**config.mk**
```make
export PLATFORM = asap7
export DESIGN_NAME = i2c_target_regfile_flat
export DESIGN_NICKNAME = d
export VERILOG_FILES = /design/src/rtl/i2c_pkg.sv /design/src/rtl/i2c_target_regfile_if.sv /design/src/rtl/i2c_bus_sync.sv /design/src/rtl/i2c_target_regfile.sv /design/src/flat_wrapper.sv
export SDC_FILE = /design/constraint.sdc
export NUM_CORES = 1
export LEC_CHECK = 0
export CAP_MARGIN = 25
export CORE_UTILIZATION = 25
export CORNER = TC
export DETAILED_ROUTE_END_ITERATION = 6
export DONT_BUFFER_PORTS = 1
export PLACE_DENSITY = 0.53
export SYNTH_ARGS = -nofsm -noshare
export SYNTH_HDL_FRONTEND = slang
export SYNTH_HIERARCHICAL = 1
export SYNTH_MINIMUM_KEEP_SIZE = 0
export SYNTH_SLANG_ARGS = --single-unit
```
**constraint.sdc**
```tcl
# times in ps, capacitances in fF
create_clock -name clk -period 870 [get_ports clk]
set_input_delay 43.5 -clock clk [delete_from_list [all_inputs] [get_ports clk]]
set_output_delay 43.5 -clock clk [all_outputs]
set_load 0.5 [all_outputs]
```
**src/rtl/i2c_pkg.sv**
```systemverilog
// Shared I2C definitions: protocol phase encoding, ACK levels, field widths
// and a wrapping register-address increment.
package i2c_pkg;

    localparam int REG_ADDR_W = 8;
    localparam int CHIP_ID_W  = 7;

    localparam logic ACK  = 1'b0;
    localparam logic NACK = 1'b1;

    typedef enum logic [3:0] {
        ST_IDLE      = 4'd0,
        ST_ADDR      = 4'd1,
        ST_ADDR_ACK  = 4'd2,
        ST_REG       = 4'd3,
        ST_REG_ACK   = 4'd4,
        ST_WDATA     = 4'd5,
        ST_WDATA_ACK = 4'd6,
        ST_RDATA     = 4'd7,
        ST_RDATA_ACK = 4'd8,
        ST_WAIT_STOP = 4'd9
    } i2c_state_e;

    // Register address step; wraps 0xFF -> 0x00 by natural overflow.
    function automatic logic [REG_ADDR_W-1:0] reg_addr_next(input logic [REG_ADDR_W-1:0] addr);
        return addr + {{(REG_ADDR_W-1){1'b0}}, 1'b1};
    endfunction

endpackage

```
**src/rtl/i2c_target_regfile_if.sv**
```systemverilog
// Register-file side of the I2C target: address, write strobe/data,
// read request and the read word returned by the user register file.
interface i2c_target_regfile_if #(
    parameter int DATA_BYTES = 2
);
    logic [7:0]              reg_addr;
    logic                    wr_en;
    logic [8*DATA_BYTES-1:0] wr_data;
    logic                    rd_en;
    logic [8*DATA_BYTES-1:0] rd_data;

    modport master (output reg_addr, output wr_en, output wr_data, output rd_en, input rd_data);
    modport slave  (input reg_addr, input wr_en, input wr_data, input rd_en, output rd_data);
endinterface

```
**src/rtl/i2c_bus_sync.sv**
```systemverilog
// Synchronizes SDA/SCL into the clk domain and produces registered
// one-clock strobes for SCL edges and START/STOP conditions, plus the
// SDA level seen at the same instant as those strobes.
module i2c_bus_sync #(
    parameter int SYNC_STAGES = 2
) (
    input  logic clk,
    input  logic reset,
    input  logic sda_in,
    input  logic scl_in,
    output logic sda_bit,
    output logic scl_rise,
    output logic scl_fall,
    output logic start_det,
    output logic stop_det
);
    logic [SYNC_STAGES-1:0] sda_sync_q, sda_sync_d;
    logic [SYNC_STAGES-1:0] scl_sync_q, scl_sync_d;
    logic sda_prev_q, scl_prev_q;
    logic sda_s, scl_s;
    logic sda_bit_q, sda_bit_d;
    logic scl_rise_q, scl_rise_d;
    logic scl_fall_q, scl_fall_d;
    logic start_q, start_d;
    logic stop_q, stop_d;

    assign sda_s = sda_sync_q[SYNC_STAGES-1];
    assign scl_s = scl_sync_q[SYNC_STAGES-1];

    // Shift chains and edge/condition decode from the settled line levels.
    always_comb begin
        sda_sync_d = {sda_sync_q[SYNC_STAGES-2:0], sda_in};
        scl_sync_d = {scl_sync_q[SYNC_STAGES-2:0], scl_in};
        sda_bit_d  = sda_s;
        scl_rise_d = scl_s & ~scl_prev_q;
        scl_fall_d = ~scl_s & scl_prev_q;
        start_d    = scl_s & scl_prev_q & ~sda_s & sda_prev_q;
        stop_d     = scl_s & scl_prev_q & sda_s & ~sda_prev_q;
    end

    // Synchronizer flops; lines reset to the idle-high bus level.
    always_ff @(posedge clk or negedge reset) begin
        if (!reset) begin
            sda_sync_q <= {SYNC_STAGES{1'b1}};
            scl_sync_q <= {SYNC_STAGES{1'b1}};
            sda_prev_q <= 1'b1;
            scl_prev_q <= 1'b1;
            sda_bit_q  <= 1'b1;
            scl_rise_q <= 1'b0;
            scl_fall_q <= 1'b0;
            start_q    <= 1'b0;
            stop_q     <= 1'b0;
        end else begin
            sda_sync_q <= sda_sync_d;
            scl_sync_q <= scl_sync_d;
            sda_prev_q <= sda_s;
            scl_prev_q <= scl_s;
            sda_bit_q  <= sda_bit_d;
            scl_rise_q <= scl_rise_d;
            scl_fall_q <= scl_fall_d;
            start_q    <= start_d;
            stop_q     <= stop_d;
        end
    end

    assign sda_bit   = sda_bit_q;
    assign scl_rise  = scl_rise_q;
    assign scl_fall  = scl_fall_q;
    assign start_det = start_q;
    assign stop_det  = stop_q;

endmodule

```
**src/rtl/i2c_target_regfile.sv**
```systemverilog
// I2C target serving a 256-entry register space: chip-ID match, one
// register-address byte, then auto-incrementing word writes or reads.
module i2c_target_regfile
    import i2c_pkg::*;
#(
    parameter int DATA_BYTES  = 2,
    parameter int SYNC_STAGES = 2
) (
    input  logic                 clk,
    input  logic                 reset,
    input  logic                 enable,
    input  logic [CHIP_ID_W-1:0] chip_id,
    input  logic                 sda_in,
    input  logic                 scl_in,
    output logic                 sda_out,
    output logic                 sda_oen,
    output logic                 scl_out,
    output logic                 scl_oen,
    output logic                 busy,
    output logic                 done,
    i2c_target_regfile_if.master rf
);
    localparam int WORD_W     = 8 * DATA_BYTES;
    localparam int BYTE_CNT_W = (DATA_BYTES > 1) ? $clog2(DATA_BYTES) : 1;
    localparam logic [BYTE_CNT_W-1:0] LAST_BYTE = BYTE_CNT_W'(DATA_BYTES - 1);

    logic sda_bit, scl_rise, scl_fall, start_det, stop_det;

    i2c_bus_sync #(.SYNC_STAGES(SYNC_STAGES)) u_sync (
        .clk(clk), .reset(reset), .sda_in(sda_in), .scl_in(scl_in),
        .sda_bit(sda_bit), .scl_rise(scl_rise), .scl_fall(scl_fall),
        .start_det(start_det), .stop_det(stop_det)
    );

    i2c_state_e              state_q, state_d;
    logic [3:0]              bit_cnt_q, bit_cnt_d;
    logic [BYTE_CNT_W-1:0]   byte_cnt_q, byte_cnt_d;
    logic [WORD_W-1:0]       shift_q, shift_d;
    logic [REG_ADDR_W-1:0]   reg_addr_q, reg_addr_d;
    logic [WORD_W-1:0]       wr_data_q, wr_data_d;
    logic                    wr_en_q, wr_en_d;
    logic                    rd_en_q, rd_en_d;
    logic                    busy_q, busy_d;
    logic                    done_q, done_d;
    logic                    sda_oen_q, sda_oen_d;
    logic                    rw_q, rw_d;
    logic                    byte_end;
    logic                    id_match;

    // The SCL fall closing the 8th bit hands the bus to the ACK slot.
    assign byte_end = scl_fall && (bit_cnt_q == 4'd8);
    assign id_match = (shift_q[7:1] == chip_id);

    // State register.
    always_ff @(posedge clk or negedge reset) begin
        if (!reset) begin
            state_q <= ST_IDLE;
        end else begin
            state_q <= state_d;
        end
    end

    // Next-state logic: enable and STOP/START override the protocol phase.
    always_comb begin
        state_d = state_q;
        if (!enable) begin
            state_d = ST_IDLE;
        end else if (stop_det) begin
            state_d = ST_IDLE;
        end else if (start_det) begin
            state_d = ST_ADDR;
        end else begin
            case (state_q)
                ST_ADDR:      state_d = byte_end ? (id_match ? ST_ADDR_ACK : ST_WAIT_STOP) : state_q;
                ST_ADDR_ACK:  state_d = scl_fall ? (rw_q ? ST_RDATA : ST_REG) : state_q;
                ST_REG:       state_d = byte_end ? ST_REG_ACK : state_q;
                ST_REG_ACK:   state_d = scl_fall ? ST_WDATA : state_q;
                ST_WDATA:     state_d = byte_end ? ST_WDATA_ACK : state_q;
                ST_WDATA_ACK: state_d = scl_fall ? ST_WDATA : state_q;
                ST_RDATA:     state_d = byte_end ? ST_RDATA_ACK : state_q;
                ST_RDATA_ACK: begin
                    if (scl_rise && (sda_bit == NACK)) begin
                        state_d = ST_WAIT_STOP;
                    end else if (scl_fall) begin
                        state_d = ST_RDATA;
                    end else begin
                        state_d = state_q;
                    end
                end
                ST_IDLE, ST_WAIT_STOP: state_d = state_q;
                default:      state_d = ST_IDLE;
            endcase
        end
    end

    // Output/datapath logic: shifting, ACK drive, strobes and address counter.
    always_comb begin
        bit_cnt_d  = bit_cnt_q;
        byte_cnt_d = byte_cnt_q;
        shift_d    = shift_q;
        reg_addr_d = reg_addr_q;
        wr_data_d  = wr_data_q;
        wr_en_d    = 1'b0;
        rd_en_d    = 1'b0;
        busy_d     = busy_q;
        done_d     = 1'b0;
        sda_oen_d  = sda_oen_q;
        rw_d       = rw_q;
        if (!enable) begin
            bit_cnt_d  = 4'd0;
            byte_cnt_d = '0;
            shift_d    = '0;
            reg_addr_d = '0;
            wr_data_d  = '0;
            busy_d     = 1'b0;
            sda_oen_d  = 1'b1;
            rw_d       = 1'b0;
        end else if (stop_det) begin
            done_d     = busy_q;
            busy_d     = 1'b0;
            sda_oen_d  = 1'b1;
            bit_cnt_d  = 4'd0;
            byte_cnt_d = '0;
        end else if (start_det) begin
            sda_oen_d  = 1'b1;
            bit_cnt_d  = 4'd0;
            byte_cnt_d = '0;
        end else begin
            if (wr_en_q) begin
                reg_addr_d = reg_addr_next(reg_addr_q);
            end else begin
                reg_addr_d = reg_addr_q;
            end
            case (state_q)
                ST_ADDR, ST_REG, ST_WDATA: begin
                    if (scl_rise && (bit_cnt_q < 4'd8)) begin
                        shift_d   = {shift_q[WORD_W-2:0], sda_bit};
                        bit_cnt_d = bit_cnt_q + 4'd1;
                    end else if (byte_end) begin
                        bit_cnt_d = 4'd0;
                        if (state_q == ST_ADDR) begin
                            rw_d = shift_q[0];
                            if (id_match) begin
                                sda_oen_d = ACK;
                                busy_d    = 1'b1;
                                rd_en_d   = shift_q[0];
                            end else begin
                                sda_oen_d = 1'b1;
                            end
                        end else begin
                            sda_oen_d = ACK;
                            if (state_q == ST_REG) begin
                                reg_addr_d = shift_q[REG_ADDR_W-1:0];
                            end else begin
                                reg_addr_d = reg_addr_q;
                            end
                        end
                    end else begin
                        bit_cnt_d = bit_cnt_q;
                    end
                end
                ST_ADDR_ACK, ST_REG_ACK: begin
                    if (scl_fall) begin
                        bit_cnt_d  = 4'd0;
                        byte_cnt_d = '0;
                        sda_oen_d  = (state_q == ST_ADDR_ACK && rw_q) ? shift_q[WORD_W-1] : 1'b1;
                    end else begin
                        sda_oen_d  = sda_oen_q;
                    end
                end
                ST_WDATA_ACK: begin
                    if (scl_rise) begin
                        if (byte_cnt_q == LAST_BYTE) begin
                            wr_en_d    = 1'b1;
                            wr_data_d  = shift_q;
                            byte_cnt_d = '0;
                        end else begin
                            byte_cnt_d = byte_cnt_q + BYTE_CNT_W'(1);
                        end
                    end else if (scl_fall) begin
                        bit_cnt_d = 4'd0;
                        sda_oen_d = 1'b1;
                    end else begin
                        sda_oen_d = sda_oen_q;
                    end
                end
                ST_RDATA: begin
                    if (scl_rise && (bit_cnt_q < 4'd8)) begin
                        bit_cnt_d = bit_cnt_q + 4'd1;
                    end else if (scl_fall && (bit_cnt_q != 4'd0)) begin
                        // Shifting on the 8th fall too leaves the next byte's MSB on top.
                        shift_d = {shift_q[WORD_W-2:0], 1'b0};
                        if (byte_end) begin
                            sda_oen_d = 1'b1;
                            bit_cnt_d = 4'd0;
                        end else begin
                            sda_oen_d = shift_q[WORD_W-2];
                        end
                    end else begin
                        bit_cnt_d = bit_cnt_q;
                    end
                end
                ST_RDATA_ACK: begin
                    if (scl_rise && (sda_bit == ACK)) begin
                        if (byte_cnt_q == LAST_BYTE) begin
                            reg_addr_d = reg_addr_next(reg_addr_q);
                            rd_en_d    = 1'b1;
                            byte_cnt_d = '0;
                        end else begin
                            byte_cnt_d = byte_cnt_q + BYTE_CNT_W'(1);
                        end
                    end else if (scl_fall) begin
                        bit_cnt_d = 4'd0;
                        sda_oen_d = shift_q[WORD_W-1];
                    end else begin
                        sda_oen_d = sda_oen_q;
                    end
                end
                default: begin
                    sda_oen_d = 1'b1;
                end
            endcase
            // Read word arrives exactly one clk after the request.
            if (rd_en_q) begin
                shift_d = rf.rd_data;
            end else begin
                shift_d = shift_d;
            end
        end
    end

    // Datapath and output registers.
    always_ff @(posedge clk or negedge reset) begin
        if (!reset) begin
            bit_cnt_q  <= 4'd0;
            byte_cnt_q <= '0;
            shift_q    <= '0;
            reg_addr_q <= '0;
            wr_data_q  <= '0;
            wr_en_q    <= 1'b0;
            rd_en_q    <= 1'b0;
            busy_q     <= 1'b0;
            done_q     <= 1'b0;
            sda_oen_q  <= 1'b1;
            rw_q       <= 1'b0;
        end else begin
            bit_cnt_q  <= bit_cnt_d;
            byte_cnt_q <= byte_cnt_d;
            shift_q    <= shift_d;
            reg_addr_q <= reg_addr_d;
            wr_data_q  <= wr_data_d;
            wr_en_q    <= wr_en_d;
            rd_en_q    <= rd_en_d;
            busy_q     <= busy_d;
            done_q     <= done_d;
            sda_oen_q  <= sda_oen_d;
            rw_q       <= rw_d;
        end
    end

    assign sda_out     = 1'b0;
    assign scl_out     = 1'b0;
    assign scl_oen     = 1'b1;
    assign sda_oen     = sda_oen_q;
    assign busy        = busy_q;
    assign done        = done_q;
    assign rf.reg_addr = reg_addr_q;
    assign rf.wr_en    = wr_en_q;
    assign rf.wr_data  = wr_data_q;
    assign rf.rd_en    = rd_en_q;

endmodule

```
**src/flat_wrapper.sv**
```systemverilog
// flat-port wrapper written by rule: the top's interface ports become plain ports
module i2c_target_regfile_flat import i2c_pkg::*;
#(
    parameter int DATA_BYTES  = 2,
    parameter int SYNC_STAGES = 2
)
  (clk, reset, enable, chip_id, sda_in, scl_in, sda_out, sda_oen, scl_out, scl_oen, busy, done, rf_reg_addr, rf_wr_en, rf_wr_data, rf_rd_en, rf_rd_data);
  i2c_target_regfile_if #(.DATA_BYTES(DATA_BYTES)) rf_i ();
  input  logic clk;
  input  logic reset;
  input  logic enable;
  input  logic [CHIP_ID_W-1:0] chip_id;
  input  logic sda_in;
  input  logic scl_in;
  output logic sda_out;
  output logic sda_oen;
  output logic scl_out;
  output logic scl_oen;
  output logic busy;
  output logic done;
  output wire logic [$bits(rf_i.reg_addr)-1:0] rf_reg_addr;
  output wire logic [$bits(rf_i.wr_en)-1:0] rf_wr_en;
  output wire logic [$bits(rf_i.wr_data)-1:0] rf_wr_data;
  output wire logic [$bits(rf_i.rd_en)-1:0] rf_rd_en;
  input wire logic [$bits(rf_i.rd_data)-1:0] rf_rd_data;
  assign rf_reg_addr = rf_i.reg_addr;
  assign rf_wr_en = rf_i.wr_en;
  assign rf_wr_data = rf_i.wr_data;
  assign rf_rd_en = rf_i.rd_en;
  assign rf_i.rd_data = rf_rd_data;
  i2c_target_regfile #(.DATA_BYTES(DATA_BYTES), .SYNC_STAGES(SYNC_STAGES)) u_core (.clk(clk), .reset(reset), .enable(enable), .chip_id(chip_id), .sda_in(sda_in), .scl_in(scl_in), .sda_out(sda_out), .sda_oen(sda_oen), .scl_out(scl_out), .scl_oen(scl_oen), .busy(busy), .done(done), .rf(rf_i));
endmodule
```
=== After elaboration in Yosys (flattened, before gate mapping) ===
Index checks and enable logic that the tools add are counted.

* Mux-type cells: 107
* Reductions and logical operators: 21
* $add $sub $neg: 3
* Magnitude comparators: 1
* Equal/unequal tests: 53
* Bitwise gates (word level): 11

{| class="wikitable"
|+ Operator list
! kind !! count
|-
| $mux W16 || 13
|-
| $mux W4 || 22
|-
| $mux W8 || 10
|-
| $mux W1 || 54
|-
| $ne A5 B5 Y1 const B || 9
|-
| $ne A5 B4 Y1 const B || 7
|-
| $pmux W16 S2 || 1
|-
| $pmux W4 S8 || 1
|-
| $pmux W4 S5 || 1
|-
| $reduce_and A6 Y1 || 3
|-
| $eq A4 B3 Y1 const B || 4
|-
| $pmux W8 S2 || 1
|-
| $eq A4 B4 Y1 const B || 3
|-
| $ne A2 B1 Y1 const B || 6
|-
| $ne A3 B1 Y1 const B || 4
|-
| $reduce_and A9 Y1 || 1
|-
| $add A8 B1 Y8 const B || 1
|-
| $eq A4 B2 Y1 const B || 2
|-
| $ne A4 B2 Y1 const B || 2
|-
| $ne A8 B1 Y1 const B || 1
|-
| $reduce_and A4 Y1 || 2
|-
| $reduce_and A8 Y1 || 1
|-
| $and A1 B1 Y1 || 7
|-
| $eq A7 B7 Y1 || 1
|-
| 27 further kinds || 39
|}

* Word-level logic and storage cells: 216
* Register bits after elaboration: 65

=== Logic depth before layout (Yosys ltp) ===
Gate-level depths: netlist of run 1.

* Depth in word-level cells: 9
* Mapped depth: 9
* Depth with buffers taken out: 7

=== Hierarchy ===
The synthesis of run 1 kept the hierarchy.

{| class="wikitable"
|+ Modules (own cells, without submodules)
! module !! instances !! cells each !! area each (µm²)
|-
| i2c_target_regfile || 1 || 406 || 54.310
|-
| i2c_bus_sync || 1 || 25 || 4.738
|}

=== Worst setup path before layout of run 1 ===
No wires, ideal clock.

* Kind: register to register
* From: reg u_core.bit_cnt_q[0]
* To: reg u_core.shift_q[10]
* Clock period less this slack: 304.9 ps
* Library setup time: 28.4 ps
* Arrival: 276.5 ps
* Stages on the path, launching flop included: 9
* Required time: 841.6 ps
* Path buffers: 2
* Slack: 565.1 ps
* Cell sequence: DFFASRHQNx1 AND3x2 OR3x1 OA211x2 OA21x2 OR2x2 BUFx6f BUFx6f OAI22x1

* Longest elaborated chain between the ends: 4

{| class="wikitable"
|+ RTL lines
! element !! line !! text
|-
| from (decl) || i2c_target_regfile.sv:36 || <nowiki>logic [3:0] bit_cnt_q, bit_cnt_d;</nowiki>
|-
| from (signal assigned) || i2c_target_regfile.sv:247 || <nowiki>bit_cnt_q <= bit_cnt_d;</nowiki>
|-
| $lt A4 B4 Y1 or $reduce_bool A4 Y1 (tied branches) || i2c_target_regfile.sv:136, i2c_target_regfile.sv:188, i2c_target_regfile.sv:190 ||
|-
| $logic_and A1 B1 Y1, on equally long branches || i2c_target_regfile.sv:136, i2c_target_regfile.sv:188, i2c_target_regfile.sv:190 ||
|-
| $ne A4 B3 Y1 (no source line) or $ne A4 B2 Y1 (tied branches) || -- ||
|-
| $reduce_and A6 Y1 (no source line) * || -- ||
|-
| to (signal assigned) || i2c_target_regfile.sv:249 || <nowiki>shift_q <= shift_d;</nowiki>
|-
| to (decl) || i2c_target_regfile.sv:38 || <nowiki>logic [WORD_W-1:0] shift_q, shift_d;</nowiki>
|}

Mark *: on every way between the ends. The rest lies on a longest branch, timed or not.
A chain may end at the register's enable or synchronous reset.

=== Worst setup path in the final report of run 1 ===
* From: reg u_core.state_q[1]
* To: reg u_core.shift_q[15]

* Longest elaborated chain between the ends: 7

{| class="wikitable"
|+ RTL lines
! element !! line !! text
|-
| from (decl) || i2c_target_regfile.sv:35 || <nowiki>i2c_state_e state_q, state_d;</nowiki>
|-
| from (signal assigned) || i2c_target_regfile.sv:59 || <nowiki>state_q <= state_d;</nowiki>
|-
| $eq A4 B3 Y1, or another cell as far along || i2c_target_regfile.sv:134 || <nowiki>case (state_q)</nowiki>
|-
| $reduce_or A3 Y1 || i2c_target_regfile.sv:134 ||
|-
| $pmux W16 S2 || i2c_target_regfile.sv:134 ||
|-
| $mux W16 || i2c_target_regfile.sv:224 || <nowiki>if (rd_en_q) begin</nowiki>
|-
| $mux W16 || i2c_target_regfile.sv:124 || <nowiki>end else if (start_det) begin</nowiki>
|-
| $mux W16 || i2c_target_regfile.sv:118 || <nowiki>end else if (stop_det) begin</nowiki>
|-
| $mux W16 || i2c_target_regfile.sv:109 || <nowiki>if (!enable) begin</nowiki>
|}

Several ways; a longest one is shown, not always the timed one. The select of a mux whose other input is x is not followed.

==> results by group, run 1 <==
Final layout
  • Area grow syn2layout: 13.38%
  • Nets@finish: 539
  • Sequential Area: 24.64 sq um
  • Multi-input gate area: 28.66 sq um
  • Cell area after layout: 66.95 sq um
  • Share of cells above drive strength 1: 0.2868
  • # fillers: 1087
  • # diodes: 0

Timing
  • RSZ-0062 raised after global routing: no
  • Fin crit share: 0.4475
  • Tmin final: 389.3 ps
  • Max Freq: 2569 MHz
  • Max-slew headroom: 0.3668
  • Pins Over Slew Limit: 0
  • Worst slew pin tran: 202.6 ps
  • Final Setup Violations: 0
  • Clk_skew: 4.500 ps
  • Hold Fails Final Rpt: 0
  • Setup TNS: 0 ps

Clock network
  • H-tree levels: 3
  • Clk root buf: BUFx4
  • CTS sink count: 65
  • CTS tree: built
  • Hold buffer count at CTS: 24
  • Later-pin clock latency in the skew report: 64 ps
  • CTS Buffer Depth: 2
  • Post-CTS Setup Inserts: 0
  • Num CTS Buffers: 9
  • Reg clk slew, reported paths: 22 ps

Synthesis
  • Gate Count Post-Synth: 431
  • Sequential area share after synthesis: 0.4173
  • Syn_area_per_cell: 0.1370 sq um
  • Share of the synthesized area in the top cell type: 0.4173
  • Cell taking the most area after synthesis: DFFASRHQNx1
  • Mapped cell area: 59.05 sq um
  • #FFs+latches synth: 65
  • Dominant cells by area after synthesis: DFFASRHQNx1 (42%), NAND2x1 (6.1%), INVx1 (5.3%)
  • Yosys warns: 34
  • Yosys cell types: 39

Route
  • Length of the first detailed-routing pass in iterations: 4
  • Total number of vias: 4311
  • Drt first-iter violations: 129
  • Routed vias/inst: 6.865
  • DRC viols: 0
  • Antenna Nets Post-Route: 0
  • WL final: 1.317 mm
  • WL/cell: 2.097 um

Worst setup path
  • CP top delay family: compound AO/OA/AOI/OAI gates
  • Crit start category: register
  • Crit-path max FO: 16
  • Worst Path Required: 923 ps
  • CP max-delay cell: DFFASRHQNx1
  • Slowest cell delay on critical path: 114 ps
  • Crit. End Element: register
  • CP Cell Sequence: NOR2x2, AND3x1, OA211x2, OA21x2, OAI21x1, OAI22x1
  • Arrival @ worst endpoint: 442 ps
  • CP Buf/Inv Count: 0
  • Worst setup path class: register to register

Floorplan
  • Die Y-Extent: 17.37 um
  • I/O pins: 60
  • Die Area: 301.6 sq um
  • Initial core utilization: 0.2547
  • Row count: 56
  • Die width: 17.37 um
  • Core footprint: 231.9 sq um

GRT
  • Vias in the first global route: 3862
  • GR Util All Layers: 0.05346
  • GR Overflow Total: 0
  • First-pass GRT wire length: 2.054 mm
  • Pin count of the biggest net entering global routing: 66

Run status
  • Outcome: finished, final reports clean

Worst hold path
  • Worst Hold Class: primary input to asynchronous set/reset pin

Placement
  • PortBufs: 0
  • GPL Wtd Cong: 0.5660
  • DP Area: 63.16 sq um
  • Placed wire-length estimate: 981.1 um

Pwr
  • Static leakage power: 49.28 nW
  • Pwr Density: 2112 nW/um^2
  • Peak supply drop: 0.6385 mV
  • Power Total: 0.0001414 W

Run
  • Max Cap Viol: 0
[Yosys cell counts (all sizes together)]
library cell and number:
AND2 18, AND3 14, AND4 10, AND5 1, AO21 16, AO22 7, AO221 6, AO31 2
AO32 5, AOI21 3, AOI211 2, AOI221 1, BUF 23, DFFASRHQN 65, INV 77, NAND2 41
NAND3 1, NOR2 10, OA21 26, OA211 26, OAI21 9, OAI22 20, OR2 7, OR3 16
OR4 4, OR5 4, TIEHI 2, TIELO 1, XNOR2 12, XOR2 2
[final timing paths]
kind | cells after the start | slack, ps | start | endpoint
max in group asynchronous | 2 | 815 | reset | u_core/sda_oen$_DFFE_PN1P_
min reg2reg | 1 | 47 | u_core/u_sync/sda_sync_q[0]$_DFF_PN1_ | u_core/u_sync/sda_sync_q[1]$_DFF_PN1_
min in group clk | 1 | 4 | enable | u_core/rf.wr_data[4]$_DFFE_PN0P_
max reg2reg | 6 | 481 | u_core/state_q[1]$_DFFE_PN0P_ | u_core/shift_q[15]$_DFFE_PN0P_
max | 6 | 481 | u_core/state_q[1]$_DFFE_PN0P_ | u_core/shift_q[15]$_DFFE_PN0P_
min | 2 | 4 | reset | u_core/state_q[3]$_DFFE_PN0P_
[layout make-up]
| type | count | share of cell area |
|---|---|---|
| timing repair buffer | 27 | 0.03136 |
| inverter | 77 | 0.05139 |
| clock buffer | 12 | 0.02156 |
| clock inverter | 4 | 0.006315 |
| multi-input combinational | 263 | 0.4281 |
| tie | 68 | 0.04443 |
| tap | 112 | 0.04878 |
| sequential | 65 | 0.3680 |
[metal layers]
| metal | vias up | wire, um | global-route usage |
|---|---|---|---|
| M5 | 0 | 65 | 0.02215 |
| M1 | 1563 | - | - |
| M3 | 265 | 646 | 0.1044 |
| M7 | - | 0 | 0 |
| M2 | 2427 | 490 | 0.1194 |
| M4 | 56 | 114 | 0.01635 |
| M6 | 0 | 0 | 0 |
[per-stage QoR]
stage | cells | worst slack [ps] | utilization | hold slack, ps
3_5_place_dp | 587 | 487.3 | 0.2724 | 29.31
5_1_grt | 628 | 467.5 | 0.2887 | 0.2415
2_1_floorplan | 496 | 565.1 | - | 16.83
4_1_cts | 627 | 486.3 | 0.2884 | 0.4178
3_3_place_gp | 587 | 497.8 | 0.2724 | 29.12
6_report | 628 | 480.7 | 0.2887 | 3.573
[registers in the layout (all words and copies together) (netlist names)]
| register | flops |
|---|---|
| u_core/sda_oen | 1 |
| u_core/shift_q | 16 |
| u_core/u_sync/sda_prev_q | 1 |
| u_core/rf.wr_data | 16 |
| u_core/rf.reg_addr | 8 |
| u_core/u_sync/scl_prev_q | 1 |
| u_core/busy | 1 |
| u_core/u_sync/stop_det | 1 |
| u_core/bit_cnt_q | 4 |
| u_core/state_q | 4 |
| u_core/u_sync/start_det | 1 |
| u_core/u_sync/sda_sync_q | 2 |
| u_core/u_sync/scl_fall | 1 |
| u_core/byte_cnt_q | 1 |
| u_core/rf.wr_en | 1 |
| u_core/rf.rd_en | 1 |
| u_core/u_sync/scl_sync_q | 2 |
| u_core/rw_q | 1 |
| u_core/done | 1 |
| u_core/u_sync/scl_rise | 1 |
[cells in the final DEF (no fill, tap or decap), types with 3 or more instances in the layout]
cell | synthesis | layout
OR4x1 | 4 | 4
AND3x2 | 4 | 4
BUFx4 | 0 | 9
AO32x1 | 5 | 5
AND2x2 | 18 | 18
OAI22x1 | 20 | 20
AOI21x1 | 3 | 3
AND4x1 | 9 | 9
OR2x2 | 6 | 6
OAI21x1 | 9 | 9
INVx2 | 5 | 5
NOR2x1 | 9 | 9
AO221x1 | 6 | 6
OR3x1 | 16 | 16
OR5x1 | 4 | 4
OA21x2 | 26 | 26
INVx1 | 72 | 72
XNOR2x2 | 12 | 12
NAND2x1 | 41 | 41
TIEHIx1 | 2 | 66
AND3x1 | 10 | 10
AO22x1 | 6 | 6
DFFASRHQNx1 | 65 | 65
AO21x1 | 16 | 16
BUFx2 | 17 | 24
BUFx8 | 0 | 4
OA211x2 | 26 | 26
[cell families after synthesis]
family	synth area share
AO/OA/AOI/OAI	0.2509
AND/OR/NAND/NOR	0.1965
flip-flops	0.4173
buffers and inverters	0.09506
other	0.002222
XOR/XNOR	0.03802
[report_power, final]
| part | switching (W) | total, W | leakage, nW | internal, W |
|---|---|---|---|---|
| clock network | 0.0000353 | 0.0000682 | 2.33 | 0.0000329 |
| logic | 0.0000118 | 0.0000187 | 37.5 | 0.00000695 |
| registers | 0.00000186 | 0.0000545 | 9.48 | 0.0000526 |
(Power assumes the default switching activity.)
==> run 2: changes to the inputs <==
--- a/config.mk
+++ b/config.mk
@@ -10,7 +10,7 @@
 export CORNER = TC
 export DETAILED_ROUTE_END_ITERATION = 6
 export DONT_BUFFER_PORTS = 1
-export PLACE_DENSITY = 0.53
+export PLACE_DENSITY = 0.54
 export SYNTH_ARGS = -nofsm -noshare
 export SYNTH_HDL_FRONTEND = slang
 export SYNTH_HIERARCHICAL = 1
==> constraint.sdc (replaced) <==
# times in ps, capacitances in fF
create_clock -name clk -period 335 [get_ports clk]
set_input_delay 16.75 -clock clk [delete_from_list [all_inputs] [get_ports clk]]
set_output_delay 16.75 -clock clk [all_outputs]
set_load 0.5 [all_outputs]
==> run 2 against run 1 <==
Sequential share of layout area decreased by 2.2 points. Combinational power increased to 3.1 times the previous value. Final cell count increased by 7.8%. Fmax increased by 22%. Clock power increased to 2.5 times the previous value. Sequential power increased to 2.6 times the previous value. Setup slack got worse by 470 ps. Total power increased to 2.6 times the previous value. Non-clock buffer count increased by 49. Largest cell class unchanged. Highest routed layer unchanged.
==> results by group, run 2 (same netlist as run 1, synthesis figures left out) <==
Run status
  • Outcome: finished, final reports clean

Worst setup path
  • Slowest cell delay on critical path: 89 ps (-25 ps)
  • CP dominant cell by count: OA211x2
  • Crit-path max FO: 10 (-6)
  • Worst reg2reg endpoint: u_core/rf.reg_addr[1]$_DFFE_PN0P_
  • CP Cell Sequence: INVx1, OR3x1, OA211x2, OA211x2, AO221x1, AO22x1
  • R2R setup slack: 15 ps (-466 ps)
  • Worst Setup SP: u_core/state_q[3]$_DFFE_PN0P_
  • R2R depth: 6 (unchanged)
  • Launching point of the worst reg2reg path: u_core/state_q[3]$_DFFE_PN0P_
  • Arrival @ worst endpoint: 380 ps (-63 ps)
  • Worst setup path class: register to register
  • CP max-delay cell: DFFASRHQNx1
  • Worst Path Required: 395 ps (-528 ps)
  • CP endpoint: u_core/rf.reg_addr[1]$_DFFE_PN0P_
  • Crit start category: register
  • Crit. End Element: register

Final layout
  • Share of cells above drive strength 1: 0.3487 (+0.06185)
  • # fillers: 1113 (+2.4%)
  • Commonest non-fill, non-tap cell in the layout: INVx1
  • Area grow syn2layout: 20.62%
  • Nets@finish: 588 (+9.1%)
  • Cell area after layout: 71.22 sq um (+6.4%)
  • # diodes: 0 (unchanged)
  • Sequential Area: 24.64 sq um (unchanged)
  • Cell Count, Final, Fillers Out: 677 (+7.8%)
  • Post-layout util: 0.3072 (+0.01842)
  • Multi-input gate area: 28.66 sq um (unchanged)
  • Commonest non-fill, non-tap cells in the layout: INVx1 (72), TIEHIx1 (66), DFFASRHQNx1 (65), BUFx2 (56), NAND2x1 (41)

Timing
  • Max Freq: 3126 MHz (+22%)
  • Max-slew headroom: 0.6671 (+0.3003)
  • Worst setup margin: 15.07 ps (-465.6 ps)
  • Worst slew pin tran: 106.5 ps (-96.10 ps)
  • Clk_skew: 3.937 ps (-0.5633 ps)
  • Hold Fails Final Rpt: 0 (unchanged)
  • Tmin final: 319.9 ps (-69.40 ps)
  • RSZ-0062 raised after global routing: no
  • Fin crit share: 0.9550 (+0.5075)
  • Setup TNS: 0 ps (unchanged)
  • Final Setup Violations: 0 (unchanged)
  • Pins Over Slew Limit: 0 (unchanged)

Pwr
  • Pwr Density: 5198 nW/um^2 (+150%)
  • Static leakage power: 56.27 nW (+14%)
  • Peak supply drop: 1.591 mV (+150%)
  • Clock share of power: 0.467 (-0.015)
  • Sw Ratio: 0.3763 (+0.03065)
  • Gate power share: 0.157 (+0.024)
  • Cell-internal power: 0.0002308 W (+150%)
  • Seq pwr share: 0.376 (-0.009)
  • Sw Pwr: 0.0001393 W (+190%)

GRT
  • Pin count of the biggest net entering global routing: 66 (unchanged)
  • GR Overflow Total: 0 (unchanged)
  • First-pass GRT wire length: 2.129 mm (+3.7%)
  • Vias in the first global route: 4049 (+4.8%)
  • GR Util All Layers: 0.05568 (+0.002214)

Route
  • Routed vias/inst: 6.654 (-3.1%)
  • DRC viols: 0 (unchanged)
  • Drt first-iter violations: 120 (-7.0%)
  • Length of the first detailed-routing pass in iterations: 4 (unchanged)
  • DRT M2 WL: 535 um (+9.2%)
  • Antenna Nets Post-Route: 0 (unchanged)
  • WL M3: 658 um (+1.9%)
  • WL/cell: 2.006 um (-4.4%)
  • WL final: 1.358 mm (+3.1%)
  • Total number of vias: 4505 (+4.5%)
  • WL M4: 101 um (-11%)

Clock network
  • Num CTS Buffers: 9 (unchanged)
  • CTS sink count: 65 (unchanged)
  • CTS Buffer Depth: 2 (unchanged)
  • CTS tree: built
  • Clk root buf: BUFx4
  • Reg clk slew, reported paths: 25 ps (+3 ps)
  • H-tree levels: 3 (unchanged)
  • Post-CTS Setup Inserts: 0 (unchanged)
  • Later-pin clock latency in the skew report: 65 ps (+2 ps)

Placement
  • PortBufs: 0 (unchanged)
  • Dpl cells: 603 (+2.7%)
  • DP Area: 64.68 sq um (+2.4%)
  • Placed wire-length estimate: 993.1 um (+1.2%)
  • GPL Wtd Cong: 0.5908 (+4.4%)
  • Setup WS pre-CTS: 17.73 ps (-469.6 ps)

Floorplan
  • Die Y-Extent: 17.37 um (unchanged)
  • Row count: 56 (unchanged)
  • I/O pins: 60 (unchanged)
  • Die width: 17.37 um (unchanged)
  • Initial core utilization: 0.2547 (unchanged)
  • Core footprint: 231.9 sq um (unchanged)
  • Die Area: 301.6 sq um (unchanged)

Worst hold path
  • Hold depth: 5
  • Worst Hold Class: primary input to register

Run
  • Max Cap Viol: 0 (unchanged)
run 2: cell types whose count changed in the layout (fill, tap and decap cells not counted):
cell | before | now
BUFx8 | 4 | 2
CKINVDCx5p33 | 0 | 2
BUFx10 | 0 | 1
INVx6 | 2 | 1
BUFx3 | 2 | 16
BUFx6f | 0 | 2
INVx5 | 1 | 0
BUFx2 | 24 | 56
INVx3 | 0 | 2
run 2: routing by layer:
metal / vias to the layer above / track usage / share of wire
M7: - / 0 / 0
M6: 0 / 0 / 0
M5: 0 / 0.02215 / 0.046
M4: 57 / 0.01764 / 0.074
M3: 254 / 0.1066 / 0.48
M2: 2533 / 0.1272 / 0.39
M1: 1661 / - / -
run 2: cell type report:
class,count,area share
Sequential cell,65,0.3460
Clock buffer,10,0.01576
Multi-Input combinational cell,263,0.4025
Timing Repair Buffer,76,0.08598
Tie cell,68,0.04176
Tap cell,112,0.04585
Clock inverter,6,0.01392
Inverter,77,0.04831
run 2: power by group through the flow:
stage | clock network [W] | logic, W | registers (W)
final | 0.000173 | 0.0000581 | 0.000139
after global routing | 0.000183 | 0.0000610 | 0.000139
after CTS | 0.000175 | 0.0000566 | 0.000139
after detailed placement | 0 | 0.0000432 | 0.000144
after global placement | 0 | 0.0000428 | 0.000144
after floorplan | 0 | 0.0000378 | 0.000145
run 2: worst max-delay path, delay by kind of cell, from the launching register on:
kind                   cells  cell delay [ps]
and+or+nand+nor            1               49
DFF                        1               89
AOI/OAI and AO/OA          4              126
buffers and inverters      1               50
run 2: timing repair:
item,CTS,global route
hold endpoints to repair,113,5
endpoints found under the setup margin,0,0
hold buffers,53,5
run 2: how the worst min path moves through the flow:
| stage | start | end | slack (ps) |
|---|---|---|---|
| final | rf_rd_data[0] | u_core/shift_q[0]$_DFFE_PN0P_ | 2 |
| after global routing | rf_rd_data[10] | u_core/shift_q[10]$_DFFE_PN0P_ | 1 |
| after global placement | reset | u_core/state_q[1]$_DFFE_PN0P_ | -1 |
| after detailed placement | reset | u_core/shift_q[12]$_DFFE_PN0P_ | 1 |
| after floorplan | reset | u_core/sda_oen$_DFFE_PN1P_ | -10 |
| after CTS | rf_rd_data[14] | u_core/shift_q[14]$_DFFE_PN0P_ | 0.2 |
run 2: metrics by stage:
| step | total power (W) | hold slack [ps] |
|---|---|---|
| global placement | 0.0001864 | -1.275 |
| finish | 0.0003702 | 2.125 |
| floorplan | 0.0001827 | -9.918 |
| detailed placement | 0.0001869 | 1.221 |
| global route | 0.0003835 | 1.134 |
| CTS | 0.0003708 | 0.1514 |
==> run 3: changes to the inputs <==
--- a/config.mk
+++ b/config.mk
@@ -6,6 +6,7 @@
 export NUM_CORES = 1
 export LEC_CHECK = 0
 export CAP_MARGIN = 25
+export CORE_ASPECT_RATIO = 1.4
 export CORE_UTILIZATION = 25
 export CORNER = TC
 export DETAILED_ROUTE_END_ITERATION = 6
==> run 3 against run 2 <==
Critical path depth did not move. Fmax fell by 2.1%. Register-to-register slack got worse by 7 ps. Setup slack got worse by 6.7 ps. Non-clock buffer count fell by 3. Total power rose by 1.1%. Final cell count rose by 2.8%. Die area rose by 0.28%. Critical path type unchanged. Critical endpoint is now u_core/shift_q[3]$_DFFE_PN0P_. Largest power group unchanged.
==> results by group, run 3 (same netlist as run 1, synthesis figures left out) <==
GRT
  • Vias in the first global route: 4245 (+4.8%)
  • First-pass GRT wire length: 2.163 mm (+1.6%)
  • GR Overflow Total: 0 (unchanged)
  • Pin count of the biggest net entering global routing: 66 (unchanged)
  • GR Util All Layers: 0.05664 (+0.0009665)

Run
  • Max Cap Viol: 0 (unchanged)

Final layout
  • Nets@finish: 585 (-0.51%)
  • Area grow syn2layout: 20.99%
  • # diodes: 0 (unchanged)
  • Share of cells above drive strength 1: 0.3452 (-0.003477)
  • # fillers: 1117 (+0.36%)
  • Commonest non-fill, non-tap cell in the layout: INVx1
  • Commonest non-fill, non-tap cells in the layout: INVx1 (72), TIEHIx1 (66), DFFASRHQNx1 (65), BUFx2 (51), NAND2x1 (41)

Route
  • Routed vias/inst: 6.499 (-2.3%)
  • Antenna Nets Post-Route: 0 (unchanged)
  • WL final: 1.393 mm (+2.6%)
  • DRC viols: 0 (unchanged)
  • Drt first-iter violations: 138 (+15%)
  • WL/cell: 2.001 um (-0.22%)
  • Total number of vias: 4523 (+0.40%)
  • Length of the first detailed-routing pass in iterations: 4 (unchanged)

Clock network
  • Clk root buf: BUFx4
  • CTS Buffer Depth: 2 (unchanged)
  • CTS sink count: 65 (unchanged)
  • CTS tree: built
  • Later-pin clock latency in the skew report: 65 ps (about the same)
  • H-tree levels: 3 (unchanged)
  • Num CTS Buffers: 9 (unchanged)
  • Reg clk slew, reported paths: 25 ps (about the same)

Worst setup path
  • Worst Path Required: 378 ps (-17 ps)
  • Crit. End Element: register
  • Crit start category: register
  • Arrival @ worst endpoint: 369 ps (-11 ps)
  • Crit-path max FO: 16 (+6)
  • Launching point of the worst reg2reg path: u_core/state_q[2]$_DFFE_PN0P_
  • Worst Setup SP: u_core/state_q[2]$_DFFE_PN0P_
  • Worst setup path class: register to register

Timing
  • Worst Hold Slack: 2.862 ps (+0.7370 ps)
  • Worst slew pin tran: 103.5 ps (-2.991 ps)
  • Setup TNS: 0 ps (unchanged)
  • Fin crit share: 0.9750 (+0.02003)
  • Pins Over Slew Limit: 0 (unchanged)
  • Max-slew headroom: 0.6765 (+0.009345)
  • Clk_skew: 4.120 ps (+0.1832 ps)
  • Hold Fails Final Rpt: 0 (unchanged)
  • Final Setup Violations: 0 (unchanged)
  • Tmin final: 326.6 ps (+6.709 ps)
  • RSZ-0062 raised after global routing: no
  • Max Freq: 3062 MHz (-2.1%)

Placement
  • PortBufs: 0 (unchanged)
  • Placed wire-length estimate: 1.050 mm (+5.7%)
  • GPL Wtd Cong: 0.5745 (-2.8%)

Pwr
  • Peak supply drop: 1.319 mV (-17%)
  • Pwr Density: 5240 nW/um^2 (+0.81%)
  • Static leakage power: 56.76 nW (+0.88%)

Floorplan
  • I/O pins: 60 (unchanged)
  • Die Area: 302.5 sq um (+0.28%)
  • Initial core utilization: 0.2519 (-0.002787)
  • Die width: 14.99 um (-14%)
  • Die Y-Extent: 20.18 um (+16%)
  • Row count: 67 (+20%)
  • Core footprint: 234.4 sq um (+1.1%)

Worst hold path
  • Hold Crit Start: rf_rd_data[4]
  • Worst Hold Class: primary input to register

Run status
  • Outcome: finished, final reports clean
-- run 3: cell count changes in the layout (fill, tap and decap cells not counted) --
| cell | before | now |
|---|---|---|
| BUFx10 | 1 | 2 |
| BUFx2 | 56 | 51 |
| BUFx6f | 2 | 3 |
| INVx3 | 2 | 0 |
| BUFx3 | 16 | 18 |
| CKINVDCx5p33 | 2 | 0 |
| INVx5 | 0 | 2 |
-- run 3: layer usage --
metal	GRT usage	vias to the layer above	wire length (um)
M1	-	1655	-
M2	0.1090	2547	460
M3	0.1261	262	765
M4	0.01700	59	108
M5	0.02183	0	59
M6	0	0	0
M7	0	-	0
-- run 3: repair_timing --
action	CTS	global route
endpoints found under the hold margin	112	2
setup buffers	0	2
hold buffers	50	2
setup endpoints to repair	0	14
-- run 3: final cells by class --
cell class | instances | area [sq um] | share of cell area
multi-input cells | 263 | 28.66 | 0.4012
tie cells | 68 | 2.974 | 0.04163
clock inverters | 4 | 0.4082 | 0.005714
clock buffers | 12 | 1.400 | 0.01959
flip-flops and latches | 65 | 24.64 | 0.3449
repair buffers | 73 | 6.007 | 0.08408
well taps | 134 | 3.907 | 0.05469
inverters | 77 | 3.441 | 0.04816
-- run 3: through the flow --
stage	total power (W)	area (sq um)	cells	setup WS [ps]	utilization
6_report	0.0003743	71.44	696	8.364	0.3047
5_1_grt	0.0003865	71.44	696	2.352	0.3047
4_1_cts	0.0003758	71.12	692	8.087	0.3034
3_5_place_dp	0.0001873	65.46	626	14.10	0.2792
3_3_place_gp	0.0001865	65.46	626	17.76	0.2792
2_1_floorplan	0.0001827	61.89	496	30.09	-
-- run 3: path summary, 6_finish.rpt --
| check | end | slack [ps] | depth (start not counted) |
|---|---|---|---|
| min in group asynchronous | u_core/state_q[0]$_DFFE_PN0P_ | 10 | 4 |
| worst min register to register | u_core/u_sync/sda_sync_q[1]$_DFF_PN1_ | 47 | 1 |
| worst max-delay path | u_core/shift_q[3]$_DFFE_PN0P_ | 8 | 6 |
| max in group asynchronous | u_core/u_sync/sda_prev_q$_DFF_PN1_ | 267 | 4 |
| worst max register to register | u_core/shift_q[3]$_DFFE_PN0P_ | 8 | 6 |
| worst min-delay path | u_core/shift_q[4]$_DFFE_PN0P_ | 3 | 5 |
-- run 3: worst max-delay path, cell delays in order, from the launching register on --
cell and delay, ps:
DFFASRHQNx1 85, NOR2x2 29, AND3x1 28, OA211x2 42
OA21x2 27, OR2x2 56, OAI22x1 31
-- run 3: where the power goes --
group / internal, W / leakage [nW] / switching [W]
clock network: 0.0000832 / 2.27 / 0.0000940
registers: 0.000137 / 9.48 / 0.00000234
logic: 0.0000226 / 45.0 / 0.0000355
total: 0.000242 / 56.8 / 0.000132
